--- src/rtl/stopwatch_bcd_core.sv ---
// Stopwatch timebase: debounced start/stop/clear control, prescaled cascaded BCD counter, packed digits out.
// Optional lap-hold display freeze is built only when the macro LAP_HOLD_EN is defined.

module stopwatch_btn_deb #(
    parameter int DEB_CYCLES = 1000000
) (
    input  logic clk,
    input  logic rst,
    input  logic btn_i,
    output logic press_o
);
    localparam int DW = $clog2(DEB_CYCLES);
    localparam logic [DW-1:0] DEB_MAX = DW'(DEB_CYCLES - 1);

    logic          sync0_q;
    logic          sync1_q;
    logic          level_q;
    logic          level_d;
    logic          level_prev_q;
    logic [DW-1:0] cnt_q;
    logic [DW-1:0] cnt_d;

    // A level change is accepted only after DEB_CYCLES consecutive disagreeing samples.
    always_comb begin
        level_d = level_q;
        cnt_d   = cnt_q;
        if (sync1_q == level_q) begin
            cnt_d = '0;
        end else if (cnt_q == DEB_MAX) begin
            level_d = sync1_q;
            cnt_d   = '0;
        end else begin
            cnt_d = cnt_q + 1'b1;
        end
    end

    // Synchronizer, debounce state and edge-detect history.
    always_ff @(posedge clk) begin
        if (rst) begin
            sync0_q      <= 1'b0;
            sync1_q      <= 1'b0;
            level_q      <= 1'b0;
            level_prev_q <= 1'b0;
            cnt_q        <= '0;
        end else begin
            sync0_q      <= btn_i;
            sync1_q      <= sync0_q;
            level_q      <= level_d;
            level_prev_q <= level_q;
            cnt_q        <= cnt_d;
        end
    end

    assign press_o = level_q & ~level_prev_q;
endmodule

module stopwatch_bcd_core #(
    parameter int TICK_DIV   = 1000000,
    parameter int DEB_CYCLES = 1000000,
    parameter int NDIG       = 8
) (
    input  logic              clk,
    input  logic              rst,
    input  logic              btn_ss,
    input  logic              btn_clr,
    input  logic              btn_lap,
    output logic [4*NDIG-1:0] bcd,
    output logic              running,
    output logic              tick,
    output logic              ovf
);
    localparam int PW = $clog2(TICK_DIV);
    localparam logic [PW-1:0] PRESC_MAX = PW'(TICK_DIV - 1);

    typedef enum logic [1:0] {
        S_IDLE  = 2'd0,
        S_RUN   = 2'd1,
        S_PAUSE = 2'd2
    } state_t;

    state_t            state_q;
    logic              running_q;
    logic              tick_q;
    logic              ovf_q;
    logic              ovf_d;
    logic [PW-1:0]     presc_q;
    logic [PW-1:0]     presc_d;
    logic [4*NDIG-1:0] cnt_q;
    logic [4*NDIG-1:0] cnt_d;
    logic              wrap_s;
    logic              ss_press_s;
    logic              clr_press_s;
    logic              clr_accept_s;

    stopwatch_btn_deb #(.DEB_CYCLES(DEB_CYCLES)) u_deb_ss (
        .clk    (clk),
        .rst    (rst),
        .btn_i  (btn_ss),
        .press_o(ss_press_s)
    );

    stopwatch_btn_deb #(.DEB_CYCLES(DEB_CYCLES)) u_deb_clr (
        .clk    (clk),
        .rst    (rst),
        .btn_i  (btn_clr),
        .press_o(clr_press_s)
    );

    // Clear is refused while running; outside RUN it beats a simultaneous start/stop.
    assign clr_accept_s = clr_press_s && (state_q != S_RUN);

    // Start/pause/clear state machine with registered running flag.
    always_ff @(posedge clk) begin
        if (rst) begin
            state_q   <= S_IDLE;
            running_q <= 1'b0;
        end else begin
            case (state_q)
                S_IDLE: begin
                    if (clr_accept_s) begin
                        state_q   <= S_IDLE;
                        running_q <= 1'b0;
                    end else if (ss_press_s) begin
                        state_q   <= S_RUN;
                        running_q <= 1'b1;
                    end else begin
                        state_q   <= S_IDLE;
                        running_q <= 1'b0;
                    end
                end
                S_RUN: begin
                    if (ss_press_s) begin
                        state_q   <= S_PAUSE;
                        running_q <= 1'b0;
                    end else begin
                        state_q   <= S_RUN;
                        running_q <= 1'b1;
                    end
                end
                S_PAUSE: begin
                    if (clr_accept_s) begin
                        state_q   <= S_IDLE;
                        running_q <= 1'b0;
                    end else if (ss_press_s) begin
                        state_q   <= S_RUN;
                        running_q <= 1'b1;
                    end else begin
                        state_q   <= S_PAUSE;
                        running_q <= 1'b0;
                    end
                end
                default: begin
                    state_q   <= S_IDLE;
                    running_q <= 1'b0;
                end
            endcase
        end
    end

    // Prescaler and digit cascade; prescaler holds outside RUN so resume keeps the fraction.
    always_comb begin
        logic carry_v;
        presc_d = presc_q;
        cnt_d   = cnt_q;
        ovf_d   = ovf_q;
        wrap_s  = 1'b0;
        carry_v = 1'b0;
        if (clr_accept_s) begin
            presc_d = '0;
            cnt_d   = '0;
            ovf_d   = 1'b0;
        end else if (state_q == S_RUN) begin
            if (presc_q == PRESC_MAX) begin
                presc_d = '0;
                wrap_s  = 1'b1;
            end else begin
                presc_d = presc_q + 1'b1;
            end
            carry_v = wrap_s;
            for (int i = 0; i < NDIG; i++) begin
                if (!carry_v) begin
                    cnt_d[4*i +: 4] = cnt_q[4*i +: 4];
                end else if (cnt_q[4*i +: 4] == 4'd9) begin
                    cnt_d[4*i +: 4] = 4'd0;
                end else begin
                    cnt_d[4*i +: 4] = cnt_q[4*i +: 4] + 4'd1;
                    carry_v         = 1'b0;
                end
            end
            ovf_d = ovf_q | carry_v;
        end else begin
            presc_d = presc_q;
            cnt_d   = cnt_q;
            ovf_d   = ovf_q;
        end
    end

    // Counter, prescaler, overflow and tick registers.
    always_ff @(posedge clk) begin
        if (rst) begin
            presc_q <= '0;
            cnt_q   <= '0;
            ovf_q   <= 1'b0;
            tick_q  <= 1'b0;
        end else begin
            presc_q <= presc_d;
            cnt_q   <= cnt_d;
            ovf_q   <= ovf_d;
            tick_q  <= wrap_s;
        end
    end

`ifdef LAP_HOLD_EN
    logic              lap_press_s;
    logic              lap_accept_s;
    logic              hold_q;
    logic              hold_d;
    logic [4*NDIG-1:0] bcd_q;
    logic [4*NDIG-1:0] bcd_d;

    stopwatch_btn_deb #(.DEB_CYCLES(DEB_CYCLES)) u_deb_lap (
        .clk    (clk),
        .rst    (rst),
        .btn_i  (btn_lap),
        .press_o(lap_press_s)
    );

    assign lap_accept_s = lap_press_s && (state_q != S_IDLE);

    // Hold toggling; the display snapshot is taken on the entry edge and kept while held.
    always_comb begin
        hold_d = hold_q;
        bcd_d  = cnt_d;
        if (clr_accept_s) begin
            hold_d = 1'b0;
        end else if (lap_accept_s) begin
            hold_d = ~hold_q;
        end else begin
            hold_d = hold_q;
        end
        if (hold_q && hold_d) begin
            bcd_d = bcd_q;
        end else begin
            bcd_d = cnt_d;
        end
    end

    // Display register for the held or live count.
    always_ff @(posedge clk) begin
        if (rst) begin
            hold_q <= 1'b0;
            bcd_q  <= '0;
        end else begin
            hold_q <= hold_d;
            bcd_q  <= bcd_d;
        end
    end

    assign bcd = bcd_q;
`else
    logic lap_unused_s;
    assign lap_unused_s = btn_lap;
    assign bcd          = cnt_q;
`endif

    assign running = running_q;
    assign tick    = tick_q;
    assign ovf     = ovf_q;
endmodule

--- config.mk ---
export PLATFORM = ihp-sg13g2
export DESIGN_NAME = stopwatch_bcd_core
export DESIGN_NICKNAME = d
export VERILOG_FILES = /design/src/rtl/stopwatch_bcd_core.sv
export SDC_FILE = /design/constraint.sdc
export NUM_CORES = 1
export LEC_CHECK = 0
export ABC_CLOCK_PERIOD_IN_PS = 1600
export CAP_MARGIN = 40
export CORE_MARGIN = 22
export CORE_UTILIZATION = 42
export CTS_CLUSTER_SIZE = 8
export DETAILED_ROUTE_END_ITERATION = 10
export DONT_BUFFER_PORTS = 1
export SYNTH_ARGS = -nofsm -noshare
export SYNTH_HDL_FRONTEND = slang
export SYNTH_SLANG_ARGS = --single-unit
--- constraint.sdc ---
create_clock -name clk -period 1.6 [get_ports clk]
set_input_delay 0.24 -clock clk [delete_from_list [all_inputs] [get_ports clk]]
set_output_delay 0.24 -clock clk [all_outputs]
set_load 0.01 [all_outputs]
# Yosys cells after proc, flatten, opt, wreduce, memory -nomap -nowiden
# Cells that the tools add are included.
[word_totals]
register_bits = 105
out_inout_bits = 35
word_cells = 129
[op_classes]
bitwise = 8
n_reduce_logical = 17
n_mux = 54
n_addsub = 11
n_eq_ne = 16
[op_table]
columns = ["op", "count"]
rows = [
  ["$add A20 B1 Y20 const B", 3],
  ["$eq A20 B20 Y1 const B", 3],
  ["$mux W1", 40],
  ["$add A4 B1 Y4 const B", 8],
  ["$eq A4 B4 Y1 const B", 8],
  ["$mux W4", 8],
  ["$mux W20", 1],
  ["$reduce_and A2 Y1", 10],
  ["$reduce_or A3 Y1", 3],
  ["$mux W2", 3],
  ["$pmux W2 S3", 1],
  ["$not A1 Y1", 5],
  ["$reduce_or A2 Y1", 2],
  ["$and A1 B1 Y1", 2],
  ["$eq A1 B1 Y1", 2],
  ["$eq A2 B1 Y1 const B", 1],
  ["$eq A2 B2 Y1 const B", 1],
  ["$logic_not A2 Y1", 1],
  ["$ne A2 B1 Y1 const B", 1],
  ["$pmux W1 S2", 1],
  ["$logic_and A1 B1 Y1", 1],
  ["$or A1 B1 Y1", 1],
]

# Logic depth before layout (Yosys ltp)
[depth]
depth_word = 29
mapped_depth = 9
mapped_depth_nobuf = 5

# Cells and area by module
# From an unflattened synthesis, not the netlist that was laid out.
[hier_totals]
hier_cells = 595
area_unflattened_um2 = 10104.4
[modules_own_cells]
columns = ["module", "cells_per_inst", "n_inst", "area_each_um2", "seq_area_each_um2"]
rows = [
  ["stopwatch_bcd_core", 362, 1, 5777.0, 2743.4],
  ["stopwatch_btn_deb at u_deb_clr", 120, 1, 2170.0, 1175.7],
  ["stopwatch_btn_deb at u_deb_ss", 113, 1, 2157.3, 1175.7],
]

# Worst setup path after synthesis
# Ideal clock, no wire load.
[synth_path]
path_type = "reg-to-reg"
start = "register presc_q[6]"
end = "register cnt_q[30], in the netlist bcd[30]"
synth_period_minus_slack_ns = 1.357
slack_ns = 0.243
n_path_buf = 2
t_required_ns = 1.478
t_arrival_ns = 1.235
setup_time_ns = 0.122
path_stages_with_launch = 8
path_cell_list = "dfrbpq_1 buf_16 or4_1 nor4_2 nand4_1 buf_4 nor4_2 mux2_1"
[synth_via]
elab_chain_len = 26
[synth_rtl]
columns = ["item", "line", "source"]
rows = [
  ["from (decl)", "86", "logic [PW-1:0] presc_q;"],
  ["from (signal assigned)", "206", "presc_q <= presc_d;"],
  ["$eq A20 B20 Y1", "173", "if (presc_q == PRESC_MAX) begin"],
  ["$mux W1", "173", ""],
  ["$mux W1", "172", "end else if (state_q == S_RUN) begin"],
  ["$mux W1", "168", "if (clr_accept_s) begin"],
  ["$mux W1", "181", "if (!carry_v) begin"],
  ["$mux W1", "172", ""],
  ["$mux W1", "168", ""],
  ["$mux W1", "181", ""],
  ["[10 not listed]", "n/a", ""],
  ["$mux W1", "168", ""],
  ["$mux W1", "181", ""],
  ["$mux W1", "172", ""],
  ["$mux W1", "168", ""],
  ["$mux W1", "181", ""],
  ["$mux W1", "172", ""],
  ["$mux W1", "168", ""],
  ["$reduce_and A2 Y1 (no source line)", "n/a", ""],
  ["to (signal assigned)", "207", "cnt_q <= cnt_d;"],
  ["to (decl)", "88", "logic [4*NDIG-1:0] cnt_q;"],
]
# No other way between the ends. The select of a mux whose other input is x is not followed.
# A chain may end at the register's enable or synchronous reset.

# Worst setup path after layout
[layout_path]
start = "register cnt_q[3], in the netlist bcd[3]"
end = "register cnt_q[6], in the netlist bcd[6]"
[layout_via]
elab_chain_len = 6
[layout_rtl]
columns = ["item", "line", "source"]
rows = [
  ["$eq A4 B4 Y1", "183", "end else if (cnt_q[4*i +: 4] == 4'd9) begin"],
  ["$mux W1", "183", ""],
  ["$mux W1", "181", ""],
  ["$mux W1", "172", ""],
  ["$mux W1", "168", ""],
  ["$reduce_and A2 Y1 (no source line)", "n/a", ""],
]
# No other way between the ends. The select of a mux whose other input is x is not followed.

==> results.ini <==
[outcome]
status=complete, but fails checks
failed_checks=max-fanout violations

[route]
vias=4286
antenna_left=0
dr.first_iter.drc_count=162
vias_per_cell=5.74
drc=0
wire_per_inst_um=21.3
firstDrtPassIters=4
wl_um=15900
dr_wl_metal3_um=6900
metal4_length_um=256
metal2Wirelength_um=8760

[floorplanning]
die_h_um=200
ios=40
core-area_sq_mm=0.0241
floorplan.initialDensity_pct=42.4
placementRows=41
n_tap_cell=0
dieArea_sq_mm=0.0400
fp.dieW_um=200

[grt]
grt_pass1_vias=4310
grt_max_degree=17
grt_pass1_wl_um=25800
gr-usage-metal3_pct=8.78
grt_use_total_pct=5.54
grt-busiest-layer=Metal2
metal4_usage_pct=0
grt-ovfl-total=0
grtUsagemetal2_pct=14.0
antenna_found_initial=0

[final_layout]
layout.cells.non_filler=747
final_nets=746
drive_above_1_share_pct=4.69
area_growth_pct=15.2
num_antenna_cells=0

[power]
clkPwrFrac_pct=38.6
pwr-share-seq_pct=60.0
ir_drop_mv=13.3
power.density_mw_per_mm2=500
p_sw_mw=0.829
internal-power_mw=5.06
combinationalPowerShare_pct=1.4
p_sw_share_pct=14.1
power_mw=5.89
p_leak_nw=819

[worst_setup_path]
startpoint_type=flop
end_kind=flop
path_cells=nor2b_1 > and4_1 > buf_1 > nand4_1 > or3_1 > a21oi_1
crit_slowest_cell=and4_1
worstSetupPathType=reg2reg
critical_path.max_fanout=7
crit_required_ns=1.77
arrival_ns=1.66
max_stage_delay_ns=0.30

[hold_path]
hold_path_class=in2reg

[placed_design]
pre_cts_slack_ns=0.0824
dp_cells=720
dpl.hpwl_um=11900
gp_congestion=0.488
io_buffers=0

[logic_synthesis]
synth_comb_area_leader=simple AND/OR/NAND/NOR gates
ys_seq_elements=104
synthDistinctLibCells=34
syn-cell-area_sq_mm=0.0102
syn_area_per_cell_sq_um=17.0
synth-compound-area-share_pct=5.15
yosys-top-cells-area=dfrbpq_1 (50%), nor2_1 (5.7%), xor2_1 (5.0%)
synth_ff_type=dfrbpq_1
yosysWarnings=1
synthCells=602
synth_xor_area_share_pct=7.67
yosysMostFrequentCell=dfrbpq_1
synth_seq_area_share_pct=49.9
synth-simple-area-share_pct=29.8
synth_common_cells=dfrbpq_1 (104), nor2_1 (80), nand2_1 (39), nand4_1 (39), xor2_1 (35)
post-synth-top-area-cell=dfrbpq_1
yosys.area.top_type_share_pct=49.9
synthMuxAreaShare_pct=2.49

[sta]
slew_viol_final=0
fin_hold_ws_ns=0.0210
finalHoldViolations=0
worst_pin_slew_ns=0.338
period_share_pct=93.1
setup_tns_ns=0
rsz0062_at_grt=no
skew_ns=0.00274
min_period_ns=1.49
setup_ws_ns=0.110
fmax_mhz=671
slew_headroom_pct=86.5
finalSetupViolCount=0
drv_fanout=1

[clocking]
cts_tree=done
clock_latency_ns=0.30
cts_sinks=104
cts_setup_buffers=0
cts_max_level=4
cts_buffers=17
cts-root-buf=buf_8
cts.path.max_buffers=2
cts_resized=0
clk_pin_slew_ns=0.03

[job]
maxCapViolations=0

==> layout make-up <==
type                            instances  area (sq um)
Inverter                               18          98.0
Fill cell                            1394         12300
Tie cell                              104           755
Clock buffer                           17           749
Sequential cell                       104          5090
Multi-Input combinational cell        441          4610
Timing Repair Buffer                   55           423
Clock inverter                          8          43.5
==> final timing paths <==
path,start,endpoint,slack (ns),depth (start not counted)
max reg2reg,bcd[3],bcd[6],0.11,6
min reg2reg,u_deb_clr.sync0_q,u_deb_clr.sync1_q,0.26,1
min,rst,tick,0.02,1
max,bcd[3],bcd[6],0.11,6
==> layer usage <==
| layer | share of wire (%) | vias to the layer above |
|---|---|---|
| Metal2 | 55 | 1889 |
| Metal3 | 43 | 61 |
| Metal4 | 1.6 | 0 |
| Metal5 | 0 | - |
| Metal1 | - | 2336 |
==> kinds of logic (layout without fill, tap and decap cells) <==
| kind of cell | after synthesis | in the layout |
|---|---|---|
| buffers and inverters | 56 | 98 |
| AO/OA/AOI/OAI | 55 | 55 |
| XOR/XNOR | 54 | 54 |
| AND/OR/NAND/NOR | 318 | 318 |
| multiplexers | 14 | 14 |
| other | 1 | 104 |
| flip-flops | 104 | 104 |
==> metrics by stage <==
stage          cell area, sq um  util, %
2_1_floorplan             11000        -
3_3_place_gp              11000     45.5
3_5_place_dp              11000     45.5
4_1_cts                   11800     48.8
5_1_grt                   11800     48.8
6_report                  11800     48.8
==> flip-flops by register name, indices dropped and copies added (netlist names) <==
| name | count |
|---|---|
| u_deb_ss.cnt_q | 20 |
| u_deb_clr.level_prev_q | 1 |
| tick | 1 |
| u_deb_ss.sync0_q | 1 |
| u_deb_ss.sync1_q | 1 |
| u_deb_clr.cnt_q | 20 |
| state_q | 2 |
| bcd | 32 |
| u_deb_ss.level_prev_q | 1 |
| u_deb_ss.level_q | 1 |
| ovf | 1 |
| u_deb_clr.level_q | 1 |
| u_deb_clr.sync1_q | 1 |
| presc_q | 20 |
| u_deb_clr.sync0_q | 1 |
==> worst max-delay path: cells and delay by family, from the launching register on <==
kind	cells	cell delay, ns
buffers and inverters	1	0.15
AND/OR/NAND/NOR	4	0.97
AO/OA/AOI/OAI	1	0.08
flip-flops	1	0.17
==> power by group through the flow <==
stage          Sequential, mW  Clock, mW  Combinational, mW
5_1_grt                  3.53       2.42             0.0981
3_5_place_dp             3.56          0             0.0762
4_1_cts                  3.53       2.33             0.0803
3_3_place_gp             3.56          0             0.0750
6_report                 3.53       2.27             0.0838
2_1_floorplan            3.56          0             0.0637
==> placed cells by master (no fill, tap or decap), drive strengths merged <==
| cell | Yosys | routed |
|---|---|---|
| a21o | 6 | 6 |
| a21oi | 30 | 30 |
| a221oi | 1 | 1 |
| and2 | 25 | 25 |
| and3 | 5 | 5 |
| and4 | 9 | 9 |
| buf | 38 | 71 |
| dfrbpq | 104 | 104 |
| dlygate4sd3 | 0 | 1 |
| inv | 18 | 26 |
| mux2 | 14 | 14 |
| nand2 | 40 | 40 |
| nand2b | 9 | 9 |
| nand3 | 30 | 30 |
| nand3b | 5 | 5 |
| nand4 | 39 | 39 |
| nor2 | 80 | 80 |
| nor2b | 26 | 26 |
| nor3 | 14 | 14 |
| nor4 | 14 | 14 |
| o21ai | 18 | 18 |
| or2 | 2 | 2 |
| or3 | 12 | 12 |
| or4 | 8 | 8 |
| tiehi | 1 | 104 |
| xnor2 | 19 | 19 |
| xor2 | 35 | 35 |
==> repair_timing <==
action | 4_1_cts | 5_1_grt
endpoints found under the setup margin | 0 | 1
hold endpoints to repair | 10 | 0
hold buffers | 1 | 0
Note: power is estimated with default switching activity, not from simulation.
